===== src/rtl/sdram_test_pkg.sv =====
// rtl/sdram_test_pkg.sv - shared types and constants for the SDRAM test master
//
// Contents:
//   state_e              sweep sequencer states
//   ERROR_COUNT_WIDTH    width of the saturating mismatch counter
//   DEFAULT_PATTERN_SEED base value of the address-derived data pattern
//   sat_inc()            saturating increment for the mismatch counter
package sdram_test_pkg;

    typedef enum logic [2:0] {
        IDLE    = 3'd0,
        WR_REQ  = 3'd1,
        WR_WAIT = 3'd2,
        RD_REQ  = 3'd3,
        RD_WAIT = 3'd4,
        FINISH  = 3'd5
    } state_e;

    localparam int          ERROR_COUNT_WIDTH    = 16;
    localparam logic [31:0] DEFAULT_PATTERN_SEED = 32'hA5A5_0000;

    function automatic logic [ERROR_COUNT_WIDTH-1:0] sat_inc(
        input logic [ERROR_COUNT_WIDTH-1:0] value
    );
        return (&value) ? value : value + 1'b1;
    endfunction

endpackage


===== src/rtl/sdram_test_master_if.sv =====
// rtl/sdram_test_master_if.sv - user-port bus between test master and SDRAM controller
//
// Signals:
//   request       one-cycle transaction strobe (master -> controller)
//   write_enable  1 = write, 0 = read; qualified by request
//   address       transaction address, stable until response
//   write_data    write payload, stable until response
//   response      one-cycle completion pulse (controller -> master)
//   read_data     read payload, valid in the response cycle of a read
interface sdram_test_master_if #(
    parameter int ADDRESS_WIDTH = 13,
    parameter int DATA_WIDTH    = 32
) ();

    logic                     request;
    logic                     write_enable;
    logic [ADDRESS_WIDTH-1:0] address;
    logic [DATA_WIDTH-1:0]    write_data;
    logic                     response;
    logic [DATA_WIDTH-1:0]    read_data;

    modport master (
        output request,
        output write_enable,
        output address,
        output write_data,
        input  response,
        input  read_data
    );

    modport slave (
        input  request,
        input  write_enable,
        input  address,
        input  write_data,
        output response,
        output read_data
    );

endinterface


===== src/rtl/sdram_test_pattern.sv =====
// rtl/sdram_test_pattern.sv - expected-data generator for the SDRAM sweep
//
// Ports:
//   seed     base value of the pattern
//   address  sweep address
//   invert   selects the bitwise-inverted pattern
//   data     seed + zero_extend(address), optionally inverted
module sdram_test_pattern
    import sdram_test_pkg::*;
#(
    parameter int ADDRESS_WIDTH = 13,
    parameter int DATA_WIDTH    = 32
) (
    input  logic [DATA_WIDTH-1:0]    seed,
    input  logic [ADDRESS_WIDTH-1:0] address,
    input  logic                     invert,
    output logic [DATA_WIDTH-1:0]    data
);

    logic [DATA_WIDTH-1:0] base;

    always_comb begin
        base = seed + DATA_WIDTH'(address);
        data = invert ? ~base : base;
    end

endmodule


===== src/rtl/sdram_test_master.sv =====
// rtl/sdram_test_master.sv - write/read-back memory self-test initiator for the SDRAM controller
//
// Optional feature macro: SDRAM_TEST_MASTER_INVERT_PASS_EN (adds a second sweep
// using the inverted pattern; errors accumulate across both sweeps).
//
// Ports:
//   clock, reset         system clock, synchronous active-high reset
//   start                one-cycle pulse, begins a test when idle
//   busy                 high while a test is in progress
//   done                 one-cycle pulse at test end
//   pass                 result, valid with done, held until next start
//   timeout              sticky: controller failed to respond in time
//   error_count          saturating mismatch count
//   first_error_address  address of the first mismatch, 0 if none
//   mem                  controller user port (master side)
module sdram_test_master
    import sdram_test_pkg::*;
#(
    parameter int          ADDRESS_WIDTH  = 13,
    parameter int          DATA_WIDTH     = 32,
    parameter int          START_ADDRESS  = 0,
    parameter int          END_ADDRESS    = 8191,
    parameter logic [31:0] PATTERN_SEED   = DEFAULT_PATTERN_SEED,
    parameter int          TIMEOUT_CYCLES = 1024
) (
    input  logic                          clock,
    input  logic                          reset,
    input  logic                          start,
    output logic                          busy,
    output logic                          done,
    output logic                          pass,
    output logic                          timeout,
    output logic [ERROR_COUNT_WIDTH-1:0]  error_count,
    output logic [ADDRESS_WIDTH-1:0]      first_error_address,
    sdram_test_master_if.master           mem
);

    localparam int WAIT_WIDTH = $clog2(TIMEOUT_CYCLES + 1);
    localparam logic [ADDRESS_WIDTH-1:0] START_A   = ADDRESS_WIDTH'(START_ADDRESS);
    localparam logic [ADDRESS_WIDTH-1:0] END_A     = ADDRESS_WIDTH'(END_ADDRESS);
    localparam logic [WAIT_WIDTH-1:0]    WAIT_LAST = WAIT_WIDTH'(TIMEOUT_CYCLES - 1);
    localparam logic [DATA_WIDTH-1:0]    SEED_W    = DATA_WIDTH'(PATTERN_SEED);

    state_e                         state_q, state_d;
    logic [ADDRESS_WIDTH-1:0]       cursor_q, cursor_d;
    logic [WAIT_WIDTH-1:0]          wait_cnt_q, wait_cnt_d;
    logic [ERROR_COUNT_WIDTH-1:0]   error_count_q, error_count_d;
    logic [ADDRESS_WIDTH-1:0]       first_error_address_q, first_error_address_d;
    logic                           timeout_q, timeout_d;
    logic                           pass_q, pass_d;
    logic                           busy_q, busy_d;
    logic                           done_q, done_d;
    logic                           request_q, request_d;
    logic                           write_enable_q, write_enable_d;
    logic [ADDRESS_WIDTH-1:0]       address_q, address_d;
    logic [DATA_WIDTH-1:0]          write_data_q, write_data_d;
    logic [DATA_WIDTH-1:0]          expected_q, expected_d;
    logic [DATA_WIDTH-1:0]          pattern_data;
    logic                           pattern_invert;
    logic                           at_end;
    logic                           wait_expired;

`ifdef SDRAM_TEST_MASTER_INVERT_PASS_EN
    logic                           invert_q, invert_d;
    assign pattern_invert = invert_d;
`else
    assign pattern_invert = 1'b0;
`endif

    assign at_end       = (cursor_q == END_A);
    assign wait_expired = (wait_cnt_q == WAIT_LAST);

    // Driven from the next cursor so the pattern for a new address is ready
    // at the same edge that launches the write, and expected_q always tracks
    // the current cursor for the read compare.
    sdram_test_pattern #(
        .ADDRESS_WIDTH (ADDRESS_WIDTH),
        .DATA_WIDTH    (DATA_WIDTH)
    ) u_pattern (
        .seed    (SEED_W),
        .address (cursor_d),
        .invert  (pattern_invert),
        .data    (pattern_data)
    );

    // State and datapath registers
    always_ff @(posedge clock) begin
        if (reset) begin
            state_q               <= IDLE;
            cursor_q              <= '0;
            wait_cnt_q            <= '0;
            error_count_q         <= '0;
            first_error_address_q <= '0;
            timeout_q             <= 1'b0;
            pass_q                <= 1'b0;
            busy_q                <= 1'b0;
            done_q                <= 1'b0;
            request_q             <= 1'b0;
            write_enable_q        <= 1'b0;
            address_q             <= '0;
            write_data_q          <= '0;
            expected_q            <= '0;
`ifdef SDRAM_TEST_MASTER_INVERT_PASS_EN
            invert_q              <= 1'b0;
`endif
        end else begin
            state_q               <= state_d;
            cursor_q              <= cursor_d;
            wait_cnt_q            <= wait_cnt_d;
            error_count_q         <= error_count_d;
            first_error_address_q <= first_error_address_d;
            timeout_q             <= timeout_d;
            pass_q                <= pass_d;
            busy_q                <= busy_d;
            done_q                <= done_d;
            request_q             <= request_d;
            write_enable_q        <= write_enable_d;
            address_q             <= address_d;
            write_data_q          <= write_data_d;
            expected_q            <= expected_d;
`ifdef SDRAM_TEST_MASTER_INVERT_PASS_EN
            invert_q              <= invert_d;
`endif
        end
    end

    // Next-state and sweep bookkeeping
    always_comb begin
        state_d               = state_q;
        cursor_d              = cursor_q;
        wait_cnt_d            = wait_cnt_q;
        error_count_d         = error_count_q;
        first_error_address_d = first_error_address_q;
        timeout_d             = timeout_q;
        pass_d                = pass_q;
`ifdef SDRAM_TEST_MASTER_INVERT_PASS_EN
        invert_d              = invert_q;
`endif
        unique case (state_q)
            IDLE: begin
                if (start) begin
                    state_d               = WR_REQ;
                    cursor_d              = START_A;
                    error_count_d         = '0;
                    first_error_address_d = '0;
                    timeout_d             = 1'b0;
                    pass_d                = 1'b0;
`ifdef SDRAM_TEST_MASTER_INVERT_PASS_EN
                    invert_d              = 1'b0;
`endif
                end
            end
            WR_REQ: begin
                state_d    = WR_WAIT;
                wait_cnt_d = '0;
            end
            WR_WAIT: begin
                if (mem.response) begin
                    if (at_end) begin
                        cursor_d = START_A;
                        state_d  = RD_REQ;
                    end else begin
                        cursor_d = cursor_q + 1'b1;
                        state_d  = WR_REQ;
                    end
                end else if (wait_expired) begin
                    timeout_d = 1'b1;
                    state_d   = FINISH;
                end else begin
                    wait_cnt_d = wait_cnt_q + 1'b1;
                end
            end
            RD_REQ: begin
                state_d    = RD_WAIT;
                wait_cnt_d = '0;
            end
            RD_WAIT: begin
                if (mem.response) begin
                    if (mem.read_data != expected_q) begin
                        error_count_d = sat_inc(error_count_q);
                        // A zero count means no mismatch yet in this test;
                        // once non-zero it can only grow or saturate.
                        if (error_count_q == '0) begin
                            first_error_address_d = cursor_q;
                        end
                    end
                    if (at_end) begin
`ifdef SDRAM_TEST_MASTER_INVERT_PASS_EN
                        if (!invert_q) begin
                            invert_d = 1'b1;
                            cursor_d = START_A;
                            state_d  = WR_REQ;
                        end else begin
                            state_d  = FINISH;
                        end
`else
                        state_d = FINISH;
`endif
                    end else begin
                        cursor_d = cursor_q + 1'b1;
                        state_d  = RD_REQ;
                    end
                end else if (wait_expired) begin
                    timeout_d = 1'b1;
                    state_d   = FINISH;
                end else begin
                    wait_cnt_d = wait_cnt_q + 1'b1;
                end
            end
            FINISH: begin
                state_d = IDLE;
            end
            default: begin
                state_d = IDLE;
            end
        endcase

        // Result is latched on entry to FINISH using the final counts,
        // including a mismatch on the very last read.
        if ((state_d == FINISH) && (state_q != FINISH)) begin
            pass_d = (error_count_d == '0) && !timeout_d;
        end
    end

    // Registered outputs, decoded from the state being entered so they line
    // up with state_q in the following cycle.
    always_comb begin
        request_d      = (state_d == WR_REQ) || (state_d == RD_REQ);
        busy_d         = (state_d != IDLE) && (state_d != FINISH);
        done_d         = (state_d == FINISH);
        address_d      = request_d ? cursor_d : address_q;
        write_enable_d = write_enable_q;
        write_data_d   = write_data_q;
        expected_d     = pattern_data;
        if (state_d == WR_REQ) begin
            write_enable_d = 1'b1;
            write_data_d   = pattern_data;
        end else if (state_d == RD_REQ) begin
            write_enable_d = 1'b0;
        end
    end

    assign busy                = busy_q;
    assign done                = done_q;
    assign pass                = pass_q;
    assign timeout             = timeout_q;
    assign error_count         = error_count_q;
    assign first_error_address = first_error_address_q;

    assign mem.request      = request_q;
    assign mem.write_enable = write_enable_q;
    assign mem.address      = address_q;
    assign mem.write_data   = write_data_q;

endmodule

===== src/flat_wrapper.sv =====
// flat-port wrapper written by rule: the top's interface ports become plain ports
module sdram_test_master_flat import sdram_test_pkg::*;
#(
    parameter int          ADDRESS_WIDTH  = 13,
    parameter int          DATA_WIDTH     = 32,
    parameter int          START_ADDRESS  = 0,
    parameter int          END_ADDRESS    = 8191,
    parameter logic [31:0] PATTERN_SEED   = DEFAULT_PATTERN_SEED,
    parameter int          TIMEOUT_CYCLES = 1024
)
  (clock, reset, start, busy, done, pass, timeout, error_count, first_error_address, mem_request, mem_write_enable, mem_address, mem_write_data, mem_response, mem_read_data);
  sdram_test_master_if #(.ADDRESS_WIDTH(ADDRESS_WIDTH), .DATA_WIDTH(DATA_WIDTH)) mem_i ();
  input  logic clock;
  input  logic reset;
  input  logic start;
  output logic busy;
  output logic done;
  output logic pass;
  output logic timeout;
  output logic [ERROR_COUNT_WIDTH-1:0] error_count;
  output logic [ADDRESS_WIDTH-1:0] first_error_address;
  output wire logic [$bits(mem_i.request)-1:0] mem_request;
  output wire logic [$bits(mem_i.write_enable)-1:0] mem_write_enable;
  output wire logic [$bits(mem_i.address)-1:0] mem_address;
  output wire logic [$bits(mem_i.write_data)-1:0] mem_write_data;
  input wire logic [$bits(mem_i.response)-1:0] mem_response;
  input wire logic [$bits(mem_i.read_data)-1:0] mem_read_data;
  assign mem_request = mem_i.request;
  assign mem_write_enable = mem_i.write_enable;
  assign mem_address = mem_i.address;
  assign mem_write_data = mem_i.write_data;
  assign mem_i.response = mem_response;
  assign mem_i.read_data = mem_read_data;
  sdram_test_master #(.ADDRESS_WIDTH(ADDRESS_WIDTH), .DATA_WIDTH(DATA_WIDTH), .START_ADDRESS(START_ADDRESS), .END_ADDRESS(END_ADDRESS), .PATTERN_SEED(PATTERN_SEED), .TIMEOUT_CYCLES(TIMEOUT_CYCLES)) u_core (.clock(clock), .reset(reset), .start(start), .busy(busy), .done(done), .pass(pass), .timeout(timeout), .error_count(error_count), .first_error_address(first_error_address), .mem(mem_i));
endmodule

===== config.mk =====
export PLATFORM = ihp-sg13g2
export DESIGN_NAME = sdram_test_master_flat
export DESIGN_NICKNAME = d
export VERILOG_FILES = /design/src/rtl/sdram_test_pkg.sv /design/src/rtl/sdram_test_master_if.sv /design/src/rtl/sdram_test_pattern.sv /design/src/rtl/sdram_test_master.sv /design/src/flat_wrapper.sv
export SDC_FILE = /design/constraint.sdc
export NUM_CORES = 1
export LEC_CHECK = 0
export BUFFER_PORTS_ARGS = -buffer_cell sg13g2_buf_4
export CAP_MARGIN = 20
export CORE_MARGIN = 20
export CORE_UTILIZATION = 30
export DETAILED_ROUTE_END_ITERATION = 8
export PLACE_DENSITY = 0.46
export SETUP_SLACK_MARGIN = 0.2
export SLEW_MARGIN = 20
export SYNTH_ARGS = -nofsm -noshare
export SYNTH_HDL_FRONTEND = slang
export SYNTH_SLANG_ARGS = --single-unit
export TNS_END_PERCENT = 5

===== constraint.sdc =====
create_clock -name clock -period 2.85 [get_ports clock]
set_clock_uncertainty 0.2 [all_clocks]
set_input_delay 0.57 -clock clock [delete_from_list [all_inputs] [get_ports clock]]
set_output_delay 0.57 -clock clock [all_outputs]
set_load 0.005 [all_outputs]

-- Yosys cells after proc, flatten, opt, wreduce, memory -nomap -nowiden
Index checks and enable logic that the tools add are counted.
- bits in registers: 139
- input port bits: 36
- output and inout port bits: 80
- add/subtract/negate cells: 4
- eq/ne operators: 18
- multiplexer cells: 35
- reductions and logical operators: 20
- operators by type and width (operator ; number):
    two-way mux 13 bit ; 9
    two-way mux 16 bit ; 4
    case mux 13 bit (3 select lines) ; 1
    adder 32 x 13 -> 32 bit, first input constant ; 1
    logical NOT 16 bit ; 2
    inequality test 32 bit ; 1
    case mux 16 bit (2 select lines) ; 1
    case mux 13 bit (2 select lines) ; 1
    two-way mux 11 bit ; 2
    case mux 11 bit (2 select lines) ; 1
    adder 16 x 1 -> 16 bit, second input constant ; 1
    AND reduction 16 bit ; 1
    two-way mux 3 bit ; 5
    case mux 3 bit (5 select lines) ; 1
    adder 13 x 1 -> 13 bit, second input constant ; 1
    equality test 13 bit, second input constant ; 1
    adder 11 x 1 -> 11 bit, second input constant ; 1
    equality test 11 x 10 -> 1 bit, second input constant ; 1
    nonzero test 2 bit ; 5
    equality test 3 x 2 -> 1 bit, second input constant ; 3
    two-way mux 1 bit ; 8
    inequality test 2 bit, second input constant ; 4
    equality test 3 x 1 -> 1 bit, second input constant ; 2
    equality test 3 bit, second input constant ; 2
    13 further kinds ; 18

-- Depth between registers and ports, before layout
Gate-level depths: netlist of the first run.
- word-level depth: 8
- gate-level depth with buffers: 12
- gate-level depth less buffers: 8

-- By module
Synthesis of the first run repeated with hierarchy kept, for this count alone.
- cell total of the unflattened synthesis: 976
- area, all modules: 15532.8 µm²
- by module, submodules not included (module ; instances ; cells an instance ; area an instance (µm²)):
    sdram_test_master ; 1 ; 792 ; 13450.0
    sdram_test_pattern ; 1 ; 184 ; 2082.8

-- Least setup slack after synthesis of the first run
Ideal clock, no wire load.
- kind: input -> register
- from: input port mem_read_data[28]
- to: register u_core.pass_q (netlist: u_core.pass)
- library setup time: 129 ps
- data arrival time: 1790 ps
- data required time: 2521 ps
- path slack: 730 ps
- stages on the path: 9
- path buffers: 1
- cell sequence: nor4_1 nand4_1 nor4_1 buf_4 a21oi_2 a21o_1 a221oi_1 nand4_1 o21ai_1
- longest elaborated chain between the ends: 7
- RTL lines (what ; RTL line ; source):
    start: declaration ; flat_wrapper.sv:27 ; input wire logic [$bits(mem_i.read_data)-1:0] mem_read_data;
    inequality test 32 bit ; sdram_test_master.sv:179 ; if (mem.read_data != expected_q) begin
    two-way mux 16 bit ; sdram_test_master.sv:179 ;
    two-way mux 16 bit ; sdram_test_master.sv:178 ; if (mem.response) begin
    case mux 16 bit (2 select lines) ; sdram_test_master.sv:139 ; unique case (state_q)
    logical NOT 16 bit ; sdram_test_master.sv:221 ; pass_d = (error_count_d == '0) && !timeout_d;
    logical AND 1 bit ; sdram_test_master.sv:221 ;
    two-way mux 1 bit ; sdram_test_master.sv:220 ; if ((state_d == FINISH) && (state_q != FINISH)) begin
    end signal: assignment ; sdram_test_master.sv:113 ; pass_q <= pass_d;
    end: declaration ; sdram_test_master.sv:50 ; logic pass_q, pass_d;
Every way passes these cells.
A chain may end at the register's enable or synchronous reset.

-- Worst setup path in the final report of the first run
Ends and elaborated chain as after synthesis.

==> results of run 1 <==
[worst reg2reg max path, stage by stage, from the launching register on]
cell and delay [ns]:
dfrbpq_1 0.30, xnor2_1 0.14, nand4_1 0.18, nor4_1 0.32, buf_1 0.25, nand2_2 0.15
mux2_1 0.17, a221oi_1 0.16, nand4_1 0.13, o21ai_1 0.11
[final cells by class]
cell class                 instances  area, sq um  share of cell area (%)
timing repair buffer             148         1830                    14.9
clock inverter                     6         32.7                   0.266
sequential                        90         4410                    35.9
tie                              101          733                    5.97
multi-input combinational        427         4230                    34.5
inverter                          53          288                    2.35
clock buffer                      17          749                    6.11
[routing by layer]
metal,vias up,track usage (%)
Metal1,2549,-
Metal5,-,0
Metal2,2163,16.7
Metal3,102,10.0
Metal4,0,0.0276
[power by group]
group	internal, mW	switching, mW
Sequential	1.77	0.0179
Combinational	0.118	0.140
Clock	0.847	0.414
[cell families (layout without fill, tap and decap cells)]
| kind of cell | Yosys count | in the layout | share of synthesized area [%] |
|---|---|---|---|
| DFF | 90 | 90 | 46.1 |
| xor gates and xnor gates | 23 | 23 | 3.49 |
| muxes | 3 | 3 | 0.569 |
| other | 2 | 101 | 0.152 |
| buffers and inverters | 119 | 224 | 9.49 |
| AOI/OAI and AO/OA | 137 | 137 | 14.8 |
| and+or+nand+nor | 264 | 264 | 25.3 |
[flip-flops by register name (all words and copies together) (netlist names)]
name	cells
u_core.pass	1
u_core.state_q	3
u_core.busy	1
u_core.error_count	16
u_core.timeout	1
u_core.cursor_q	12
u_core.mem.request	1
u_core.mem.address	13
u_core.first_error_address	13
u_core.mem.write_enable	1
u_core.done	1
u_core.wait_cnt_q	11
u_core.expected_q	2
u_core.mem.write_data	14
[through the flow]
step                cells  power, mW  util (%)  hold WS, ns
global route          842       3.42      39.6        0.114
finish                842       3.30      39.6       0.0951
detailed placement    819       2.06      37.1       0.0853
global placement      819       2.06      37.1       0.0789
floorplan             737       1.94         -       0.0678
CTS                   842       3.34      39.6       0.0961
[worst paths after layout]
| kind | slack [ns] | cells past startpoint | end |
|---|---|---|---|
| max | 0.54 | 10 | u_core.pass |
| max reg2reg | 0.60 | 9 | u_core.pass |
| min | 0.1 | 2 | u_core.wait_cnt_q[10] |
| min reg2reg | 0.1 | 2 | u_core.wait_cnt_q[10] |
[cell usage in the layout, fill, tap and decap left out, types with 16 or more instances in the layout]
| cell | netlist | layout |
|---|---|---|
| nand3_1 | 33 | 33 |
| nand2_1 | 35 | 35 |
| dfrbpq_1 | 90 | 90 |
| nor2_1 | 57 | 57 |
| nand4_1 | 23 | 23 |
| a21oi_1 | 52 | 52 |
| inv_1 | 53 | 59 |
| buf_16 | 0 | 16 |
| nand2b_1 | 16 | 16 |
| a22oi_1 | 22 | 22 |
| o21ai_1 | 33 | 33 |
| tiehi | 1 | 90 |
| buf_1 | 45 | 43 |
| or2_1 | 20 | 20 |
| buf_4 | 8 | 104 |
| xnor2_1 | 17 | 17 |
==> results.sh, run 1 <==
export IMPL_fp_dieW_um=219
export IMPL_yosys_top_cells_area="dfrbpq_1, a21oi_1, nor2_1, buf_1, nand3_1"
export IMPL_drt_first_iter_violations=288
export IMPL_setup_ws_ns=0.537
export IMPL_drv_fanout=1
export IMPL_gp_congestion=0.501
export IMPL_rsz0062_at_grt="false"
export IMPL_coreArea_sq_um=31000
export IMPL_insertion_delay_ns=0.31
export IMPL_setup_tns_ns=0
export IMPL_synth_top_area_share_pct=46.1
export IMPL_critPathTopFamily="simple AND/OR/NAND/NOR gates"
export IMPL_synthCells=638
export IMPL_crit_chain="buf_4, nor4_1, nand4_1, nor4_1, buf_1, nand2_2, mux2_1, a221oi_1, nand4_1, o21ai_1"
export IMPL_grt_overflow=0
export IMPL_drc=0
export IMPL_n_antenna_cell=0
export IMPL_critPathCaptureType="register"
export IMPL_metal2_length_um=12700
export IMPL_grt_max_degree=17
export IMPL_period_needed_ns=2.31
export IMPL_final_hold_viol_count=0
export IMPL_r2r_start="u_core.cursor_q[9]"
export IMPL_period_share_pct=81.2
export IMPL_timing_fmax_mhz=432
export IMPL_syn_area_sq_um=9560
export IMPL_synth_seq_cells=90
export IMPL_cts_root_buffer="buf_8"
export IMPL_cts_sinks=90
export IMPL_postPlaceCellArea_sq_um=11500
export IMPL_grt_first_pass_wirelength_um=35100
export IMPL_place_hpwl_um=18900
export IMPL_die_h_um=219
export IMPL_yosysWarnings=1
export IMPL_initial_utilization_pct=30.9
export IMPL_wirelength_um=23200
export IMPL_routed_via_density=5.72
export IMPL_nets=874
export IMPL_antenna_found_initial=0
export IMPL_setup_worst_path_start="mem_read_data[28]"
export IMPL_synthDistinctLibCells=36
export IMPL_status="complete, but fails checks"
export IMPL_slew_headroom_pct=86.2
export IMPL_worstHoldStart="u_core.wait_cnt_q[10]"
export IMPL_wl_metal3_um=9890
export IMPL_slew_violations=0
export IMPL_synth_common_cells="dfrbpq_1, nor2_1, inv_1"
export IMPL_worst_setup_path_start_kind="input port"
export IMPL_crit_arrival_ns=2.28
export IMPL_drive_above_1_share_pct=15.3
export IMPL_setup_viol=0
export IMPL_post_synth_top_count_cell="dfrbpq_1"
export IMPL_crit_buf_inv=2
export IMPL_critPathMaxFanout=8
export IMPL_maxCapViolCount=0
export IMPL_n_fill_cell=2009
export IMPL_syn_area_per_cell_sq_um=15.0
export IMPL_slowest_delay_ns=0.34
export IMPL_violations="max-fanout violations"
export IMPL_detailroute_via_count=4814
export IMPL_ys_seq_area_share_pct=46.1
export IMPL_crit_slowest_cell="nor4_1"
export IMPL_crit_required_ns=2.82
export IMPL_max_clock_path_buffers=2
export IMPL_port_buffers=104
export IMPL_dr_wl_metal4_um=527
export IMPL_tritoncts="done"
export IMPL_grt_pass1_vias=4985
export IMPL_place_ws_ns=0.222
export IMPL_power_density_nw_per_um2=269
export IMPL_cts_repair_resized=0
export IMPL_synth_area_leader_cell="dfrbpq_1"
export IMPL_syn_to_final_growth_pct=28.4
export IMPL_peakVddDrop_mv=6.03
export IMPL_ant_nets=0
export IMPL_cts_setup_buffers=0
export IMPL_ios=116
export IMPL_tightest_slew_ns=0.347
export IMPL_critPathKind="in -> reg"
export IMPL_leakage_nw=1220
export IMPL_h_tree_depth=4
export IMPL_wl_per_cell_um=27.5
export IMPL_synth_ff_type="dfrbpq_1"
export IMPL_fin_area_sq_um=12300
export IMPL_num_tap_cells=0
export IMPL_hold_path_class="reg -> reg"
export IMPL_drtPass1Iterations=4
export IMPL_numCtsBuffers=17
export IMPL_postCtsHoldBufs=0
export IMPL_die_area_sq_um=47700
export IMPL_grtUsageTotal_pct=6.50
export IMPL_dr_max_layer_used="Metal4"
export IMPL_clk_pin_slew_ns=0.03
export IMPL_num_rows=46
Power figures use the tool's default switching activity.
==> inputs of run 2 (changes only) <==
==> constraint.sdc (replaced) <==
create_clock -name clock -period 2.13 [get_ports clock]
set_clock_uncertainty 0.2 [all_clocks]
set_input_delay 0.426 -clock clock [delete_from_list [all_inputs] [get_ports clock]]
set_output_delay 0.426 -clock clock [all_outputs]
set_load 0.005 [all_outputs]
==> run 2 against run 1 <==
Compared with the run above: the run still ends with max-fanout violations unresolved; utilization is 1.9 points higher; total power increased by 34%; global-route usage grew 0.23 points; hold slack got worse by 0.0029 ns; non-clock buffer count up 70; register-to-register slack got worse by 0.46 ns; via count rose by 5.7%.
==> results.sh, run 2 (synthesis results as in run 1) <==
export IMPL_status="complete, but fails checks"
export IMPL_violations="max-fanout violations"
export IMPL_ant_nets=0
export IMPL_period_share_pct=93.4
export IMPL_peakVddDrop_mv=8.64
export IMPL_worstHoldStart="u_core.wait_cnt_q[10]"
export IMPL_wl_per_cell_um=26.3
export IMPL_leakage_nw=1190
export IMPL_rsz0062_at_grt="true"
export IMPL_crit_required_ns=2.11
export IMPL_largest_reg_flops=16
export IMPL_drtPass1Iterations=4
export IMPL_power_density_nw_per_um2=344
export IMPL_port_buffers=104
export IMPL_dr_wl_metal4_um=820
export IMPL_setup_viol=0
export IMPL_max_clock_path_buffers=2
export IMPL_metal2_length_um=13000
export IMPL_postPlaceCellArea_sq_um=11900
export IMPL_n_antenna_cell=0
export IMPL_internal_power_mw=3.67
export IMPL_drive_above_1_share_pct=16.7
export IMPL_r2r_start="u_core.cursor_q[11]"
export IMPL_syn_to_final_growth_pct=34.4
export IMPL_grtUsageTotal_pct=6.73
export IMPL_critPathKind="reg -> reg"
export IMPL_grt_overflow=0
export IMPL_setup_worst_path_start="u_core.cursor_q[11]"
export IMPL_cts_root_buffer="buf_8"
export IMPL_slew_headroom_pct=85.1
export IMPL_ff2ff_path_depth=12
export IMPL_p_sw_share_pct=17.0
export IMPL_gp_congestion=0.525
export IMPL_clk_pin_slew_ns=0.03
export IMPL_tightest_slew_ns=0.375
export IMPL_grt_first_pass_wirelength_um=36400
export IMPL_final_hold_viol_count=0
export IMPL_routed_via_density=5.58
export IMPL_worst_setup_path_start_kind="register"
export IMPL_grt_pass1_vias=5174
export IMPL_hold_path_class="reg -> reg"
export IMPL_setup_tns_ns=0
export IMPL_crit_arrival_ns=1.97
export IMPL_n_fill_cell=1973
export IMPL_drc=0
export IMPL_sequentialPowerShare_pct=54.0
export IMPL_critPathCaptureType="register"
export IMPL_wirelength_um=24000
export IMPL_timing_fmax_mhz=502
export IMPL_tritoncts="done"
export IMPL_num_rows=46
export IMPL_place_hpwl_um=19600
export IMPL_drt_first_iter_violations=258
export IMPL_detailroute_via_count=5087
export IMPL_layout_commonest_cell="buf_4"
export IMPL_holdPathStages=2
export IMPL_fin_area_sq_um=12900
export IMPL_numCtsBuffers=17
export IMPL_cts_sinks=90
export IMPL_maxCapViolCount=0
export IMPL_die_h_um=219
export IMPL_die_area_sq_um=47700
export IMPL_fp_dieW_um=219
export IMPL_combPwrFrac_pct=8.2
export IMPL_period_needed_ns=1.99
export IMPL_p_clk_share_pct=37.8
export IMPL_slew_violations=0
export IMPL_h_tree_depth=4
export IMPL_p_sw_mw=0.752
export IMPL_grt_max_degree=17
export IMPL_initial_utilization_pct=30.9
export IMPL_layout_common_cells="buf_4, buf_1, tiehi"
export IMPL_drv_fanout=1
export IMPL_critPathMaxFanout=5
export IMPL_coreArea_sq_um=31000
export IMPL_num_tap_cells=0
export IMPL_ios=116
export IMPL_nets=944
export IMPL_wl_metal3_um=10100
export IMPL_insertion_delay_ns=0.30
export IMPL_antenna_found_initial=0
## run 2: cell types whose count changed in the layout (fill, tap and decap cells not counted), sizes merged
cell / previous run / this run
buf: 165 / 235
## run 2: final cells by class
type                            instances  area [sq um]  share of cell area (%)
Clock buffer                           17           749                    5.83
Clock inverter                          6          32.7                   0.254
Inverter                               53           288                    2.24
Multi-Input combinational cell        427          4250                    33.1
Sequential cell                        90          4420                    34.4
Tie cell                              101           733                    5.70
Timing Repair Buffer                  218          2380                    18.5
## run 2: worst max-delay path, cell delays in order, from the launching register on
cell and delay [ns]:
dfrbpq_2 0.21, xnor2_1 0.10, nand4_1 0.20, buf_2 0.14
nor4_2 0.14, buf_2 0.14, buf_1 0.09, nand2_2 0.06
buf_1 0.14, a221oi_1 0.25, a21oi_1 0.08, nand4_1 0.07
o21ai_1 0.06
## run 2: repair_timing
| action | in CTS | in global routing |
|---|---|---|
| hold buffers | 0 | 0 |
| pin swaps | 12 | 6 |
| setup endpoints to repair | 44 | 54 |
| gates resized for setup | 8 | 4 |
| setup buffers | 10 | 8 |
## run 2: power groups by stage
stage | combinational (mW) | sequential [mW] | clock [mW]
2_1_floorplan | 0.199 | 2.40 | 0
3_3_place_gp | 0.356 | 2.41 | 0
3_5_place_dp | 0.360 | 2.41 | 0
4_1_cts | 0.362 | 2.39 | 1.71
5_1_grt | 0.406 | 2.39 | 1.78
6_report | 0.363 | 2.39 | 1.67
## run 2: per-stage QoR
stage / hold WS [ns] / utilization [%] / instances / worst slack, ns / power [mW]
3_3_place_gp: 0.0840 / 38.4 / 871 / -0.114 / 2.76
2_1_floorplan: 0.0678 / - / 737 / 0.203 / 2.60
6_report: 0.0922 / 41.5 / 912 / 0.140 / 4.42
3_5_place_dp: 0.0852 / 38.4 / 871 / -0.135 / 2.77
5_1_grt: 0.101 / 41.5 / 912 / 0.0548 / 4.58
4_1_cts: 0.0848 / 41.3 / 904 / 0.176 / 4.46
## run 2: final timing paths
path	slack (ns)	endpoint
worst max register to register	0.14	u_core.pass
worst min register to register	0.09	u_core.wait_cnt_q[10]
worst min-delay path	0.09	u_core.wait_cnt_q[10]
worst max-delay path	0.14	u_core.pass
## run 2: layer usage
metal   part of all wire, %  GRT usage (%)  vias to the layer above
Metal1                    -              -                     2684
Metal2                   54           17.5                     2280
Metal3                   42           10.2                      121
Metal4                  3.4         0.0460                        2
Metal5                0.088              0                        -
==> inputs of run 3 (changes only) <==
--- a/config.mk
+++ b/config.mk
@@ -7,11 +7,12 @@
 export LEC_CHECK = 0
 export BUFFER_PORTS_ARGS = -buffer_cell sg13g2_buf_4
 export CAP_MARGIN = 20
+export CORE_ASPECT_RATIO = 2
 export CORE_MARGIN = 20
 export CORE_UTILIZATION = 30
 export DETAILED_ROUTE_END_ITERATION = 8
 export PLACE_DENSITY = 0.46
-export SETUP_SLACK_MARGIN = 0.2
+export SETUP_SLACK_MARGIN = 0.02
 export SLEW_MARGIN = 20
 export SYNTH_ARGS = -nofsm -noshare
 export SYNTH_HDL_FRONTEND = slang
==> run 3 against run 2 <==
Compared with the run above: the run still ends with max-fanout violations unresolved; sequential share of layout area decreased by 0.26 points; final cell count grew 0.44%; total power rose by 0.85%; setup slack worse by 0.0061 ns; maximum frequency down 0.31%; largest power group unchanged.
==> results.sh, run 3 (synthesis results as in run 1) <==
export IMPL_numCtsBuffers=17
export IMPL_multi_input_area_sq_um=4240
export IMPL_dr_wl_metal4_um=1830
export IMPL_fin_total_pwr_mw=4.46
export IMPL_dr_max_layer_used="Metal4"
export IMPL_placedCellCount=879
export IMPL_worstHoldStart="u_core.mem.write_data[29]"
export IMPL_worst_setup_path_start_kind="register"
export IMPL_ios=116
export IMPL_initial_utilization_pct=30.5
export IMPL_wl_metal3_um=10300
export IMPL_coreArea_sq_um=31400
export IMPL_hold_path_class="reg -> reg"
export IMPL_num_rows=66
export IMPL_drtPass1Iterations=4
export IMPL_reg2reg_to="u_core.pass"
export IMPL_period_needed_ns=2.00
export IMPL_fp_dieW_um=166
export IMPL_largest_reg_flops=16
export IMPL_grt_first_pass_wirelength_um=38300
export IMPL_grtUsageTotal_pct=7.27
export IMPL_grt_pass1_vias=5128
export IMPL_tritoncts="done"
export IMPL_status="complete, but fails checks"
export IMPL_postCtsHoldBufs=0
export IMPL_power_density_nw_per_um2=345
export IMPL_nets=948
export IMPL_wirelength_um=26100
export IMPL_r2r_start="u_core.cursor_q[6]"
export IMPL_r2r_slack_ns=0.13
export IMPL_crit_arrival_ns=1.97
export IMPL_wl_per_cell_um=28.5
export IMPL_syn_to_final_growth_pct=35.1
export IMPL_setup_ws_ns=0.134
export IMPL_insertion_delay_ns=0.31
export IMPL_drc=0
export IMPL_h_tree_depth=4
export IMPL_metal2_length_um=13900
export IMPL_place_ws_ns=-0.238
export IMPL_num_tap_cells=0
export IMPL_place_hpwl_um=21500
export IMPL_crit_required_ns=2.11
export IMPL_clk_pin_slew_ns=0.03
export IMPL_whs_ns=0.0973
export IMPL_grt_max_degree=17
export IMPL_holdPathStages=2
export IMPL_critPathKind="reg -> reg"
export IMPL_die_h_um=292
export IMPL_timing_fmax_mhz=501
export IMPL_cts_root_buffer="buf_8"
export IMPL_layout_commonest_cell="buf_4"
export IMPL_detailroute_via_count=5318
export IMPL_maxCapViolCount=0
export IMPL_antenna_found_initial=0
export IMPL_setup_viol=0
export IMPL_layout_common_cells="buf_4, buf_1, tiehi"
export IMPL_rsz0062_at_grt="true"
export IMPL_tightest_slew_ns=0.334
export IMPL_period_share_pct=93.7
export IMPL_instances_no_fill=916
export IMPL_regArea_sq_um=4410
export IMPL_drt_first_iter_violations=384
export IMPL_min_to="u_core.mem.write_data[29]"
export IMPL_violations="max-fanout violations"
export IMPL_die_area_sq_um=48600
export IMPL_n_fill_cell=2005
export IMPL_ff2ff_path_depth=10
export IMPL_leakage_nw=1220
export IMPL_n_antenna_cell=0
export IMPL_ant_nets=0
export IMPL_critPathCaptureType="register"
export IMPL_peakVddDrop_mv=7.34
export IMPL_cts_sinks=90
export IMPL_drv_fanout=1
export IMPL_slew_headroom_pct=86.7
export IMPL_final_hold_viol_count=0
export IMPL_max_clock_path_buffers=2
export IMPL_port_buffers=104
export IMPL_grt_overflow=0
export IMPL_routed_via_density=5.81
export IMPL_critPathMaxFanout=7
export IMPL_slew_violations=0
export IMPL_gp_congestion=0.578
export IMPL_drive_above_1_share_pct=16.5
[run 3: cell type report]
| cell class | count | area share (%) |
|---|---|---|
| clock buffers | 17 | 5.80 |
| repair buffers | 222 | 19.1 |
| tie cells | 101 | 5.67 |
| inverters | 53 | 2.23 |
| multi-input cells | 427 | 32.8 |
| clock inverters | 6 | 0.253 |
| flip-flops and latches | 90 | 34.1 |
[run 3: stage by stage]
stage | setup TNS (ns) | utilization (%) | cell area [sq um]
2_1_floorplan | 0 | - | 10300
3_3_place_gp | -2.17 | 38.3 | 12000
3_5_place_dp | -2.92 | 38.3 | 12000
4_1_cts | 0 | 40.8 | 12800
5_1_grt | -0.00503 | 41.2 | 12900
6_report | 0 | 41.2 | 12900
[run 3: routing by layer]
metal	vias up	global-route usage [%]
Metal1	2705	-
Metal2	2398	19.6
Metal3	215	10.1
Metal4	0	0.700
Metal5	-	0
[run 3: where the power goes]
part           switching, mW  internal [mW]
logic                  0.201          0.181
registers             0.0226           2.36
clock network          0.558           1.13
total                  0.781           3.68
[run 3: timing repair]
action,4_1_cts,5_1_grt
endpoints found under the hold margin,0,0
gates resized for setup,0,3
setup buffers,0,14
endpoints found under the setup margin,0,35
[run 3: worst max-delay path: stages (launching register included)]
cell and delay, ns:
dfrbpq_1 0.28, xnor2_1 0.14, nand4_1 0.10, buf_2 0.12, buf_1 0.07, or4_1 0.25, o21ai_1 0.21, a221oi_1 0.16
a21oi_1 0.10, nand4_1 0.14, o21ai_1 0.11
[run 3: worst max path at each step]
stage,slack (ns),start,to
floorplan,0.15,mem_read_data[28],u_core.pass
global placement,-0.23,mem_read_data[25],u_core.pass
detailed placement,-0.24,mem_read_data[28],u_core.pass
CTS,0.09,u_core.cursor_q[0],u_core.pass
global route,-0.005,u_core.cursor_q[6],u_core.pass
finish,0.13,u_core.cursor_q[6],u_core.pass
